--- src/rtl/seq_det_pkg.sv ---
// seq_det_pkg
//   Shared encodings for the run-length detector: FSM state names, the
//   detection-mode field, and a helper that decides whether a completed run
//   of value x is reportable under a given mode.
package seq_det_pkg;

  typedef enum logic [1:0] {
    ST_IDLE = 2'b00,
    ST_RUN0 = 2'b01,
    ST_RUN1 = 2'b10
  } state_e;

  typedef enum logic [1:0] {
    MODE_ONES   = 2'b00,
    MODE_ZEROS  = 2'b01,
    MODE_EITHER = 2'b10,
    MODE_OFF    = 2'b11
  } mode_e;

  function automatic logic mode_match(input mode_e mode, input logic x);
    logic m;
    case (mode)
      MODE_ONES:   m = x;
      MODE_ZEROS:  m = ~x;
      MODE_EITHER: m = 1'b1;
      default:     m = 1'b0;
    endcase
    return m;
  endfunction

endpackage

--- src/rtl/sat_counter.sv ---
// sat_counter
//   Saturating up-counter with synchronous clear.
//   Ports:
//     clk  - rising-edge clock
//     rst  - synchronous active-high reset (highest priority)
//     clr  - synchronous clear, wins over inc
//     inc  - count one event this cycle
//     cnt  - current count, holds at all-ones
module sat_counter #(
  parameter int CNT_W = 8
) (
  input  logic             clk,
  input  logic             rst,
  input  logic             clr,
  input  logic             inc,
  output logic [CNT_W-1:0] cnt
);

  logic [CNT_W-1:0] cnt_q;
  logic [CNT_W-1:0] cnt_d;

  always_comb begin
    cnt_d = cnt_q;
    if (clr) begin
      cnt_d = '0;
    end else if (inc && (cnt_q != {CNT_W{1'b1}})) begin
      cnt_d = cnt_q + {{(CNT_W-1){1'b0}}, 1'b1};
    end
  end

  always_ff @(posedge clk) begin
    if (rst) begin
      cnt_q <= '0;
    end else begin
      cnt_q <= cnt_d;
    end
  end

  assign cnt = cnt_q;

endmodule

--- src/rtl/run_len_detector.sv ---
// run_len_detector
//   Detects runs of RUN_LEN identical accepted bits on a serial stream and
//   reports them with a Mealy pulse; counts pulses in a saturating counter.
//   Ports:
//     clk, rst  - clock and synchronous active-high reset
//     x         - serial data bit, accepted when in_valid = 1
//     mode      - 00 ones, 01 zeros, 10 either, 11 disabled
//     overlap   - 1 keeps the run alive after a detection, 0 restarts it
//     clr_cnt   - synchronous clear of det_cnt
//     y, y_val  - detect pulse and the value of the detected run
//     run_cnt   - registered run length
//     det_cnt   - saturating count of y pulses
//
//   state   | meaning
//   --------+-------------------------------
//   ST_IDLE | no history, next bit starts a run
//   ST_RUN0 | last accepted bit was 0
//   ST_RUN1 | last accepted bit was 1
module run_len_detector
  import seq_det_pkg::*;
#(
  parameter int RUN_LEN = 3,
  parameter int CNT_W   = 8,
  localparam int RC_W   = $clog2(RUN_LEN + 1)
) (
  input  logic             clk,
  input  logic             rst,
  input  logic             x,
  input  logic             in_valid,
  input  logic [1:0]       mode,
  input  logic             overlap,
  input  logic             clr_cnt,
  output logic             y,
  output logic             y_val,
  output logic [RC_W-1:0]  run_cnt,
  output logic [CNT_W-1:0] det_cnt
);

  localparam logic [RC_W-1:0] RUN_LEN_C = RC_W'(RUN_LEN);
  localparam logic [RC_W-1:0] ONE_C     = RC_W'(1);

  state_e          state_q, state_d;
  logic [RC_W-1:0] run_cnt_q, run_cnt_d;
  logic [RC_W-1:0] next_len;
  logic            same_bit;
  logic            hit;

  always_comb begin
    same_bit = ((state_q == ST_RUN1) && x) || ((state_q == ST_RUN0) && !x);
    next_len = same_bit ? (run_cnt_q + ONE_C) : ONE_C;
    hit      = (next_len == RUN_LEN_C);
    y        = !rst && in_valid && hit && mode_match(mode_e'(mode), x);

    state_d   = state_q;
    run_cnt_d = run_cnt_q;
    if (in_valid) begin
      if (y && !overlap) begin
        state_d   = ST_IDLE;
        run_cnt_d = '0;
      end else begin
        state_d   = x ? ST_RUN1 : ST_RUN0;
        // A full run parks one short of RUN_LEN so every further identical
        // bit completes the run again, whether or not it was reported.
        run_cnt_d = hit ? (RUN_LEN_C - ONE_C) : next_len;
      end
    end
  end

  always_ff @(posedge clk) begin
    if (rst) begin
      state_q   <= ST_IDLE;
      run_cnt_q <= '0;
    end else begin
      state_q   <= state_d;
      run_cnt_q <= run_cnt_d;
    end
  end

  assign y_val   = x;
  assign run_cnt = run_cnt_q;

  sat_counter #(
    .CNT_W(CNT_W)
  ) u_det_cnt (
    .clk (clk),
    .rst (rst),
    .clr (clr_cnt),
    .inc (y),
    .cnt (det_cnt)
  );

endmodule

--- config.mk ---
export PLATFORM = asap7
export DESIGN_NAME = run_len_detector
export DESIGN_NICKNAME = d
export VERILOG_FILES = /design/src/rtl/seq_det_pkg.sv /design/src/rtl/sat_counter.sv /design/src/rtl/run_len_detector.sv
export SDC_FILE = /design/constraint.sdc
export NUM_CORES = 1
export LEC_CHECK = 0
export ABC_AREA = 1
export BUFFER_PORTS_ARGS = -buffer_cell BUFx2_ASAP7_75t_R
export CELL_PAD_IN_SITES_DETAIL_PLACEMENT = 0
export CELL_PAD_IN_SITES_GLOBAL_PLACEMENT = 1
export CORE_MARGIN = 1
export CORE_UTILIZATION = 38
export CORNER = WC
export CTS_CLUSTER_DIAMETER = 8
export DETAILED_ROUTE_END_ITERATION = 10
export PLACE_DENSITY_LB_ADDON = 0.1
export SYNTH_ARGS = -nofsm -noshare
export SYNTH_HDL_FRONTEND = slang
export SYNTH_SLANG_ARGS = --single-unit
--- constraint.sdc ---
# times in ps, capacitances in fF
create_clock -name clk -period 790 [get_ports clk]
set_clock_uncertainty 20 [all_clocks]
set_input_delay 39.5 -clock clk [delete_from_list [all_inputs] [get_ports clk]]
set_output_delay 39.5 -clock clk [all_outputs]
set_load 5 [all_outputs]
==> results of run 1 <==
worst max-delay path, stage by stage, from the launching register on:
cell and delay [ps]:
DFFHQNx1 93, INVx1 34, OAI21x1 32, NAND3x2 35
NOR3x2 52, BUFx2 60
timing repair:
item	in CTS	in global routing
endpoints found under the hold margin	2	1
setup buffers	0	0
hold buffers	3	1
layout make-up:
class | instances | area [um^2] | share of cell area [%]
tap | 42 | 1.225 | 7.554
timing repair buffer | 23 | 1.677 | 10.34
sequential | 12 | 3.499 | 21.58
multi-input combinational | 69 | 8.617 | 53.15
inverter | 17 | 0.8602 | 5.306
clock buffer | 4 | 0.3353 | 2.068
power breakdown:
| part | switching [mW] | internal (mW) | leakage [nW] | total [mW] |
|---|---|---|---|---|
| Clock | 0.00507 | 0.00483 | 4.71 | 0.00990 |
| Combinational | 0.00289 | 0.00174 | 143 | 0.00477 |
| Sequential | 0.000212 | 0.0143 | 31.0 | 0.0146 |
| Total | 0.00816 | 0.0209 | 178 | 0.0293 |
synth_stat cells:
| library cell | count | area [um^2] |
|---|---|---|
| DFFHQNx1 | 12 | 3.499 |
| AND2x2 | 1 | 0.08748 |
| INVx3 | 2 | 0.1458 |
| AO21x1 | 1 | 0.08748 |
| OAI21x1 | 13 | 1.516 |
| NOR3x2 | 1 | 0.2916 |
| AND2x4 | 1 | 0.1458 |
| AOI21x1 | 9 | 1.050 |
| XOR2x2 | 5 | 0.8019 |
| NOR2x2 | 2 | 0.2916 |
| NAND3x1 | 9 | 1.443 |
| NOR2x1 | 12 | 1.050 |
| INVx2 | 4 | 0.2333 |
| BUFx2 | 2 | 0.1458 |
| NAND2x2 | 1 | 0.1458 |
| NAND3x2 | 2 | 0.5832 |
| INVx1 | 11 | 0.4811 |
| NAND2x1 | 7 | 0.6124 |
| OA21x2 | 5 | 0.5103 |
through the flow:
step	utilization, %	worst slack, ps	cells	hold slack [ps]
2_1_floorplan	-	414.4	100	31.26
3_3_place_gp	47.13	395.3	159	53.44
3_5_place_dp	47.13	390.3	159	53.95
4_1_cts	48.81	357.3	166	0.06343
5_1_grt	49.03	342.3	167	3.405
6_report	49.03	360.1	167	3.185
logic make-up after synthesis:
family,Yosys count
AOI/OAI and AO/OA,28
and+or+nand+nor,36
buffers and inverters,19
DFF,12
xor gates and xnor gates,5
flip-flops by register name, summed over array words and instances, names as in the netlist:
register,flops
u_det_cnt.cnt,8
run_cnt,2
state_q,2
layer usage:
| metal | vias to the layer above | part of all wire [%] |
|---|---|---|
| M1 | 367 | - |
| M6 | 0 | 0 |
| M5 | 0 | 6.0 |
| M7 | - | 0 |
| M3 | 33 | 43 |
| M2 | 440 | 43 |
| M4 | 16 | 6.9 |
worst max-delay path by stage:
stage	to	slack (ps)	cells past startpoint
6_report	y	360	5
5_1_grt	y	342	5
4_1_cts	y	357	5
3_5_place_dp	u_det_cnt.cnt[0]	390	6
3_3_place_gp	u_det_cnt.cnt[0]	395	6
2_1_floorplan	u_det_cnt.cnt[0]	414	6
==> flow_summary_export.csv, run 1 <==
group,metric,value,unit
critical_path,ff2ff_path_depth,8,
yosys,synth_fa_ha_area_share,0,%
yosys,ys_ff_latch,12,
critical_path,critPathKind,"flop to primary output",
sta,rsz0062_at_grt,"false",
critical_path,startpoint_type,"flop",
critical_path,crit_path_max_fanout,8,
detailed_routing,drtIter0Drc,8,
global_routing,grt.overflow.total,0,
detailed_routing,m3_length,93,um
detailed_routing,m2Wirelength,94,um
floorplan,fp-row-count,21,
finish,mostFrequentLayoutCells,"BUFx2, OAI21x1, NOR2x1, DFFHQNx1, INVx1",
pwr,peakVddDrop,0.9274,mV
yosys,ys_types,19,
run,maxCapViolCount,0,
detailed_routing,drtAntennaViolNets,0,
floorplan,die_h,7.876,um
run_status,outcome,"complete, no violations",
global_routing,gr-usage-m4,2.292,%
critical_path,crit_path_start,"state_q[0]",
critical_path,r2r-end,"state_q[0]",
sta,setup_viol,0,
pwr,power_density,1804,nW/um^2
clock_tree,cts_max_path_buffers,2,
hold_path,min_path_type,"primary input to flop",
pwr,p_total,29.26,uW
clock_tree,cts.sinks,12,
yosys,synthCells,100,
floorplan,ioPinCount,20,
detailed_routing,remaining_drc_errors,0,
finish,antenna_cells,0,
critical_path,worstReg2RegStart,"state_q[0]",
sta,worst_pin_slew,153.9,ps
sta,timing.final.crit_share,54.42,%
yosys,syn_nets,108,
place,portBuffers,19,
finish,finalNetCount,134,
detailed_routing,first_pass_iters,2,
finish,synthToLayoutAreaGrowth,23.56,%
global_routing,use_m2,11.01,%
yosys,syn_avg_cell_area,0.1312,um^2
clock_tree,cts_resized,0,
sta,hold_viol,0,
finish,fin_area,16.21,um^2
detailed_routing,wl,217,um
detailed_routing,drt-vias-per-instance,5.126,
detailed_routing,wl_m4,15,um
floorplan,start_util,39.68,%
yosys,synth_compound_area_share,24.11,%
detailed_routing,drt-wirelength-per-cell,1.299,um
yosys,synthesis.area,13.12,um^2
clock_tree,htree_levels,1,
floorplan,core,33.07,um^2
clock_tree,cts.clk_slew.worst_paths,38,ps
global_routing,grt_max_degree,10,
sta,fmax,2326,MHz
finish,fill_cells,189,
floorplan,die_w,7.876,um
clock_tree,cts_tree,"done",
sta,slew_violations,0,
global_routing,top_usage_layer,"M2",
yosys,synth-simple-area-share,35.44,%
critical_path,end_kind,"primary output",
hold_path,min_to,"state_q[1]",
clock_tree,cts_root_buffer,"BUFx2",
yosys,synth_comb_area_leader,"simple AND/OR/NAND/NOR gates",
detailed_routing,vias,856,
clock_tree,cts_made_buffers,3,
global_routing,grt_pass1_vias,905,
finish,drive_gt1_share,40.80,%
sta,setup-tns-final,0,ps
global_routing,grt_pass1_wl,375,um
critical_path,required,731,ps
place,gp_congestion,0.4806,
critical_path,cp.arrival,370,ps
sta,max_slew_margin,51.90,%
finish,final_common_cell,"BUFx2",
yosys,synth-xor-area-share,6.111,%
place,dpl_cell_area,15.59,um^2
place,dpl.hpwl,185.9,um
sta,post-route-min-period,429.9,ps
yosys,yosysSeqAreaShare,26.67,%
hold_path,hp-start,"rst",
clock_tree,clock_latency,61,ps
yosys,ys_warn_count,1,
pwr,p_leak,178.5,nW
floorplan,die_area,62.03,um^2
critical_path,r2r_slack,386,ps
global_routing,m3_usage,8.936,%
global_routing,grtUsageTotal,4.985,%
hold_path,hold-path-cell-count,3,
(Power assumes the default switching activity.)
==> run 2, diff against run 1 <==
==> constraint.sdc (replaced) <==
# times in ps, capacitances in fF
create_clock -name clk -period 420 [get_ports clk]
set_clock_uncertainty 20 [all_clocks]
set_input_delay 21 -clock clk [delete_from_list [all_inputs] [get_ports clk]]
set_output_delay 21 -clock clk [all_outputs]
set_load 5 [all_outputs]
==> flow_summary_export.csv, run 2 (synthesis gave the netlist of run 1 again) <==
group,metric,value,unit
run_status,outcome,"complete, no violations",
pwr,p_leak,203.3,nW
sta,timing.final.crit_share,93.97,%
critical_path,crit_slowest_cell,"DFFHQNx1",
detailed_routing,drt-vias-per-instance,5.190,
sta,max_slew_margin,64.08,%
finish,fill_cells,197,
floorplan,die_h,7.876,um
clock_tree,cts_root_buffer,"BUFx2",
finish,finalNetCount,147,
detailed_routing,drtIter0Drc,9,
clock_tree,htree_levels,1,
critical_path,worst_path_most_repeated_cell,"OAI21x1",
finish,final_common_cell,"BUFx2",
sta,worst_pin_slew,114.9,ps
clock_tree,cts.clk_slew.worst_paths,35,ps
floorplan,die_area,62.03,um^2
sta,setup-tns-final,0,ps
detailed_routing,first_pass_iters,2,
critical_path,slowest_delay,92,ps
clock_tree,cts_tree,"done",
floorplan,start_util,39.68,%
global_routing,grt.overflow.total,0,
clock_tree,cts.sinks,12,
sta,rsz0062_at_grt,"false",
critical_path,crit_path_max_fanout,6,
critical_path,critPathKind,"flop to flop",
floorplan,fp-row-count,21,
floorplan,die_w,7.876,um
finish,largest_reg_flops,8,
sta,fmax,2534,MHz
sta,post-route-min-period,394.7,ps
critical_path,crit_chain,"INVx1 -> OAI21x1 -> NAND3x2 -> NOR2x1 -> NAND2x2 -> BUFx6f -> OAI21x1 -> AOI21x1",
pwr,p_total,51.25,uW
critical_path,required,437,ps
pwr,power_density,2992,nW/um^2
detailed_routing,drt-wirelength-per-cell,1.223,um
global_routing,grt_max_degree,10,
critical_path,end_kind,"flop",
place,portBuffers,19,
clock_tree,clock_latency,60,ps
critical_path,crit_buf_inv,2,
finish,synthToLayoutAreaGrowth,30.56,%
finish,antenna_cells,0,
critical_path,startpoint_type,"flop",
clock_tree,cts_max_path_buffers,2,
global_routing,grtUsageTotal,4.912,%
clock_tree,cts_resized,0,
sta,slew_violations,0,
run,maxCapViolCount,0,
floorplan,core,33.07,um^2
place,place_inst,161,
finish,mostFrequentLayoutCells,"BUFx2, OAI21x1, NOR2x1, DFFHQNx1, INVx1",
critical_path,cp.arrival,412,ps
finish,stdcell_count,179,
place,gp_congestion,0.4829,
sta,setup_viol,0,
sta,hold_viol,0,
floorplan,ioPinCount,20,
detailed_routing,remaining_drc_errors,0,
finish,drive_gt1_share,45.99,%
hold_path,min_path_type,"primary input to flop",
pwr,peakVddDrop,1.834,mV
detailed_routing,vias,929,
clock_tree,cts_made_buffers,3,
place,dp_slack,31.79,ps
global_routing,grt_pass1_vias,932,
detailed_routing,drtAntennaViolNets,0,
critical_path,crit_family,"simple AND/OR/NAND/NOR gates",
detailed_routing,wl,219,um
place,dpl.hpwl,175.3,um
sta,setup_ws,25.34,ps
global_routing,grt_pass1_wl,375,um
run 2: report_power, final:
| part | switching, mW | internal, mW |
|---|---|---|
| Clock | 0.00864 | 0.00574 |
| Combinational | 0.00558 | 0.00366 |
| Sequential | 0.000398 | 0.0270 |
run 2: tightest hold or removal path, cell delays in order:
cell and delay [ps]:
BUFx2 19, BUFx2 23, NOR2x1 19, OAI21x1 13
NOR2x1 13
run 2: path summary, 6_finish.rpt:
kind / endpoint / cells after the start / slack, ps / from
min reg2reg: u_det_cnt.cnt[6] / 3 / 99 / u_det_cnt.cnt[6]
min: u_det_cnt.cnt[0] / 5 / 6 / clr_cnt
max reg2reg: u_det_cnt.cnt[1] / 8 / 25 / state_q[0]
max: u_det_cnt.cnt[1] / 8 / 25 / state_q[0]
run 2: cell type report:
type                       count  area (um^2)  area share [%]
clock buffer                   3       0.2187           1.277
sequential                    12        3.499           20.43
timing repair buffer          36        2.712           15.83
inverter                      17       0.8602           5.021
tap                           42        1.225           7.149
multi-input combinational     69        8.617           50.30
run 2: what timing repair did:
action,in CTS,in global routing
hold endpoints to repair,6,0
setup endpoints to repair,0,3
hold buffers,7,0
setup buffers,0,8
run 2: layer usage:
layer	GRT usage, %	up-vias	wire length (um)	share of wire, %
M7	0	-	0	0
M6	0	0	0	0
M5	2.810	0	14	6.4
M4	1.944	17	15	6.8
M3	9.043	36	99	45
M2	10.52	484	90	41
M1	-	392	-	-
run 2: per-stage QoR:
stage / instance area [um^2] / utilization (%) / hold WS, ps
global route: 17.13 / 51.81 / 7.873
global placement: 15.75 / 47.62 / 35.08
CTS: 16.48 / 49.82 / 7.055
detailed placement: 15.75 / 47.62 / 35.80
floorplan: 13.12 / - / 12.76
finish: 17.13 / 51.81 / 5.642
==> run 3, diff against run 2 <==
--- a/config.mk
+++ b/config.mk
@@ -5,7 +5,6 @@
 export SDC_FILE = /design/constraint.sdc
 export NUM_CORES = 1
 export LEC_CHECK = 0
-export ABC_AREA = 1
 export BUFFER_PORTS_ARGS = -buffer_cell BUFx2_ASAP7_75t_R
 export CELL_PAD_IN_SITES_DETAIL_PLACEMENT = 0
 export CELL_PAD_IN_SITES_GLOBAL_PLACEMENT = 1
==> flow_summary_export.csv, run 3 <==
group,metric,value,unit
finish,synthToLayoutAreaGrowth,37.22,%
sta,post-route-min-period,407.6,ps
clock_tree,clock_latency,61,ps
critical_path,crit_buf_inv,3,
yosys,ys_warn_count,1,
detailed_routing,drtIter0Drc,10,
detailed_routing,wl,185,um
global_routing,grt_pass1_wl,316,um
sta,worst_pin_slew,92.07,ps
place,portBuffers,19,
pwr,power_density,3953,nW/um^2
hold_path,min_path_type,"primary input to flop",
hold_path,hold-path-cell-count,3,
critical_path,crit_path_max_fanout,4,
place,dp_slack,5.298,ps
hold_path,min_to,"u_det_cnt.cnt[6]",
sta,rsz0062_at_grt,"true",
critical_path,slowest_delay,92,ps
critical_path,critPathKind,"flop to flop",
detailed_routing,drt-wirelength-per-cell,1.250,um
run_status,outcome,"finished, violations left",
detailed_routing,drt-vias-per-instance,5.284,
critical_path,crit_family,"simple AND/OR/NAND/NOR gates",
critical_path,startpoint_type,"flop",
yosys,synth_top_cell_by_area,"DFFHQNx1",
sta,fmax,2453,MHz
clock_tree,cts_hold_buf,0,
place,dpl.hpwl,147.8,um
sta,max_slew_margin,71.23,%
critical_path,required,464,ps
yosys,syn_nets,88,
critical_path,r2r_slack,12,ps
finish,mostFrequentLayoutCells,"BUFx2, INVx1, DFFHQNx1",
yosys,ys_types,23,
clock_tree,htree_levels,1,
hold_path,hp-start,"clr_cnt",
sta,whs,-2.177,ps
floorplan,die_w,7.036,um
finish,finalNetCount,121,
run,maxCapViolCount,0,
clock_tree,cts_tree,"done",
critical_path,ff2ff_path_depth,8,
yosys,synth_flop_cell,"DFFHQNx1",
yosys,synthCells,80,
pwr,p_leak,184.1,nW
pwr,peakVddDrop,1.834,mV
run_status,violations,"negative hold slack",
finish,drive_gt1_share,50.89,%
clock_tree,cts_made_buffers,3,
yosys,synth_top_area_share,36.31,%
clock_tree,cts.sinks,12,
floorplan,fp-row-count,18,
critical_path,crit_chain,"INVx1 -> AND4x2 -> OA21x2 -> BUFx6f -> NAND2x2 -> BUFx2 -> OR4x2 -> AND3x1",
sta,setup_viol,0,
detailed_routing,first_pass_iters,2,
sta,hold_viol,1,
critical_path,end_kind,"flop",
global_routing,grt_pass1_vias,812,
floorplan,core,24.14,um^2
detailed_routing,vias,782,
pwr,p_total,52.28,uW
floorplan,ioPinCount,20,
sta,slew_violations,0,
yosys,async_reset_ff_share,0,%
sta,timing.final.crit_share,97.05,%
clock_tree,cts_root_buffer,"BUFx2",
floorplan,die_h,7.036,um
yosys,synth_commonest_cells,"INVx1, DFFHQNx1, OA21x2",
critical_path,worstReg2RegStart,"state_q[1]",
global_routing,grtUsageTotal,4.932,%
floorplan,die_area,49.51,um^2
place,gp_congestion,0.4901,
clock_tree,cts_max_path_buffers,2,
floorplan,start_util,39.91,%
critical_path,crit_slowest_cell,"DFFHQNx1",
finish,antenna_cells,0,
yosys,yosysSeqAreaShare,36.31,%
yosys,syn_avg_cell_area,0.1205,um^2
finish,largest_reg_flops,8,
finish,fin_area,13.22,um^2
global_routing,grt.overflow.total,0,
place,dpl_cell_area,12.29,um^2
global_routing,grt_max_degree,9,
yosys,synthTopCellsByArea,"DFFHQNx1, INVx1, OA21x2",
yosys,synth_most_common_cell,"INVx1",
yosys,synthesis.area,9.637,um^2
sta,setup_ws,12.41,ps
yosys,ys_ff_latch,12,
detailed_routing,remaining_drc_errors,0,
detailed_routing,drtAntennaViolNets,0,
critical_path,r2r-end,"u_det_cnt.cnt[6]",
critical_path,cp.arrival,451,ps
clock_tree,cts.clk_slew.worst_paths,37,ps
finish,final_common_cell,"BUFx2",
run 3: changes by cell type after synthesis, sizes merged, moves of 4 or more:
cell   previous run  this run
AND4              0         4
AND3              0         6
NAND3            11         0
AOI21             9         1
OAI21            13         2
NOR2             14         5
NAND2             8         4
XOR2              5         1
run 3: logic make-up (layout without fill, tap and decap cells):
logic type | after synthesis | after routing | share of synthesized area, %
buffers and inverters | 21 | 53 | 10.44
xor gates and xnor gates | 3 | 3 | 5.295
DFF | 12 | 12 | 36.31
AOI/OAI and AO/OA | 17 | 17 | 18.91
and+or+nand+nor | 27 | 27 | 29.05
run 3: routing by layer:
layer	up-vias	routed length (um)	global-route usage [%]	share of wire (%)
M3	41	82	9.120	44
M6	0	0	0	0
M5	0	13	3.157	7.0
M7	-	0	0	0
M4	16	15	1.753	8.1
M2	401	73	10.38	39
M1	324	-	-	-
run 3: power breakdown:
group / leakage (nW) / total [mW] / internal [mW] / switching, mW
Sequential: 31.0 / 0.0274 / 0.0270 / 0.000401
Clock: 4.71 / 0.0184 / 0.00907 / 0.00932
Combinational: 148 / 0.00648 / 0.00295 / 0.00338
run 3: through the flow:
stage                     TNS (ps)  std cells  utilization, %
final                            0        148           54.77
after global routing        -3.816        148           54.77
after CTS                        0        146           54.11
after detailed placement         0        138           50.91
after global placement           0        138           50.91
after floorplan             -44.83         80               -
run 3: cell type report:
cell class | instances | area, um^2
Clock buffer | 4 | 0.3353
Fill cell | 151 | 10.92
Inverter | 18 | 0.7873
Multi-Input combinational cell | 47 | 5.205
Sequential cell | 12 | 3.499
Tap cell | 36 | 1.050
Timing Repair Buffer | 31 | 2.347
run 3: worst min-delay path: stages:
cell and delay, ps:
BUFx2 20, NOR2x1 30, AND3x1 32
run 3: worst max-delay path by stage:
stage | startpoint | end | slack [ps] | cells past startpoint
after floorplan | u_det_cnt.cnt[2] | u_det_cnt.cnt[3] | -15 | 6
after global placement | u_det_cnt.cnt[2] | u_det_cnt.cnt[4] | 6 | 6
after detailed placement | u_det_cnt.cnt[2] | u_det_cnt.cnt[4] | 5 | 6
after CTS | state_q[0] | u_det_cnt.cnt[1] | 0.5 | 7
after global routing | state_q[0] | y | -2 | 7
final | state_q[1] | u_det_cnt.cnt[6] | 12 | 8
run 3: what timing repair did:
| item | in CTS | in global routing |
|---|---|---|
| pin swaps | 1 | 4 |
| endpoints found under the setup margin | 1 | 7 |
| gates resized for setup | 4 | 1 |
| setup buffers | 4 | 2 |
| cloned | 0 | 0 |
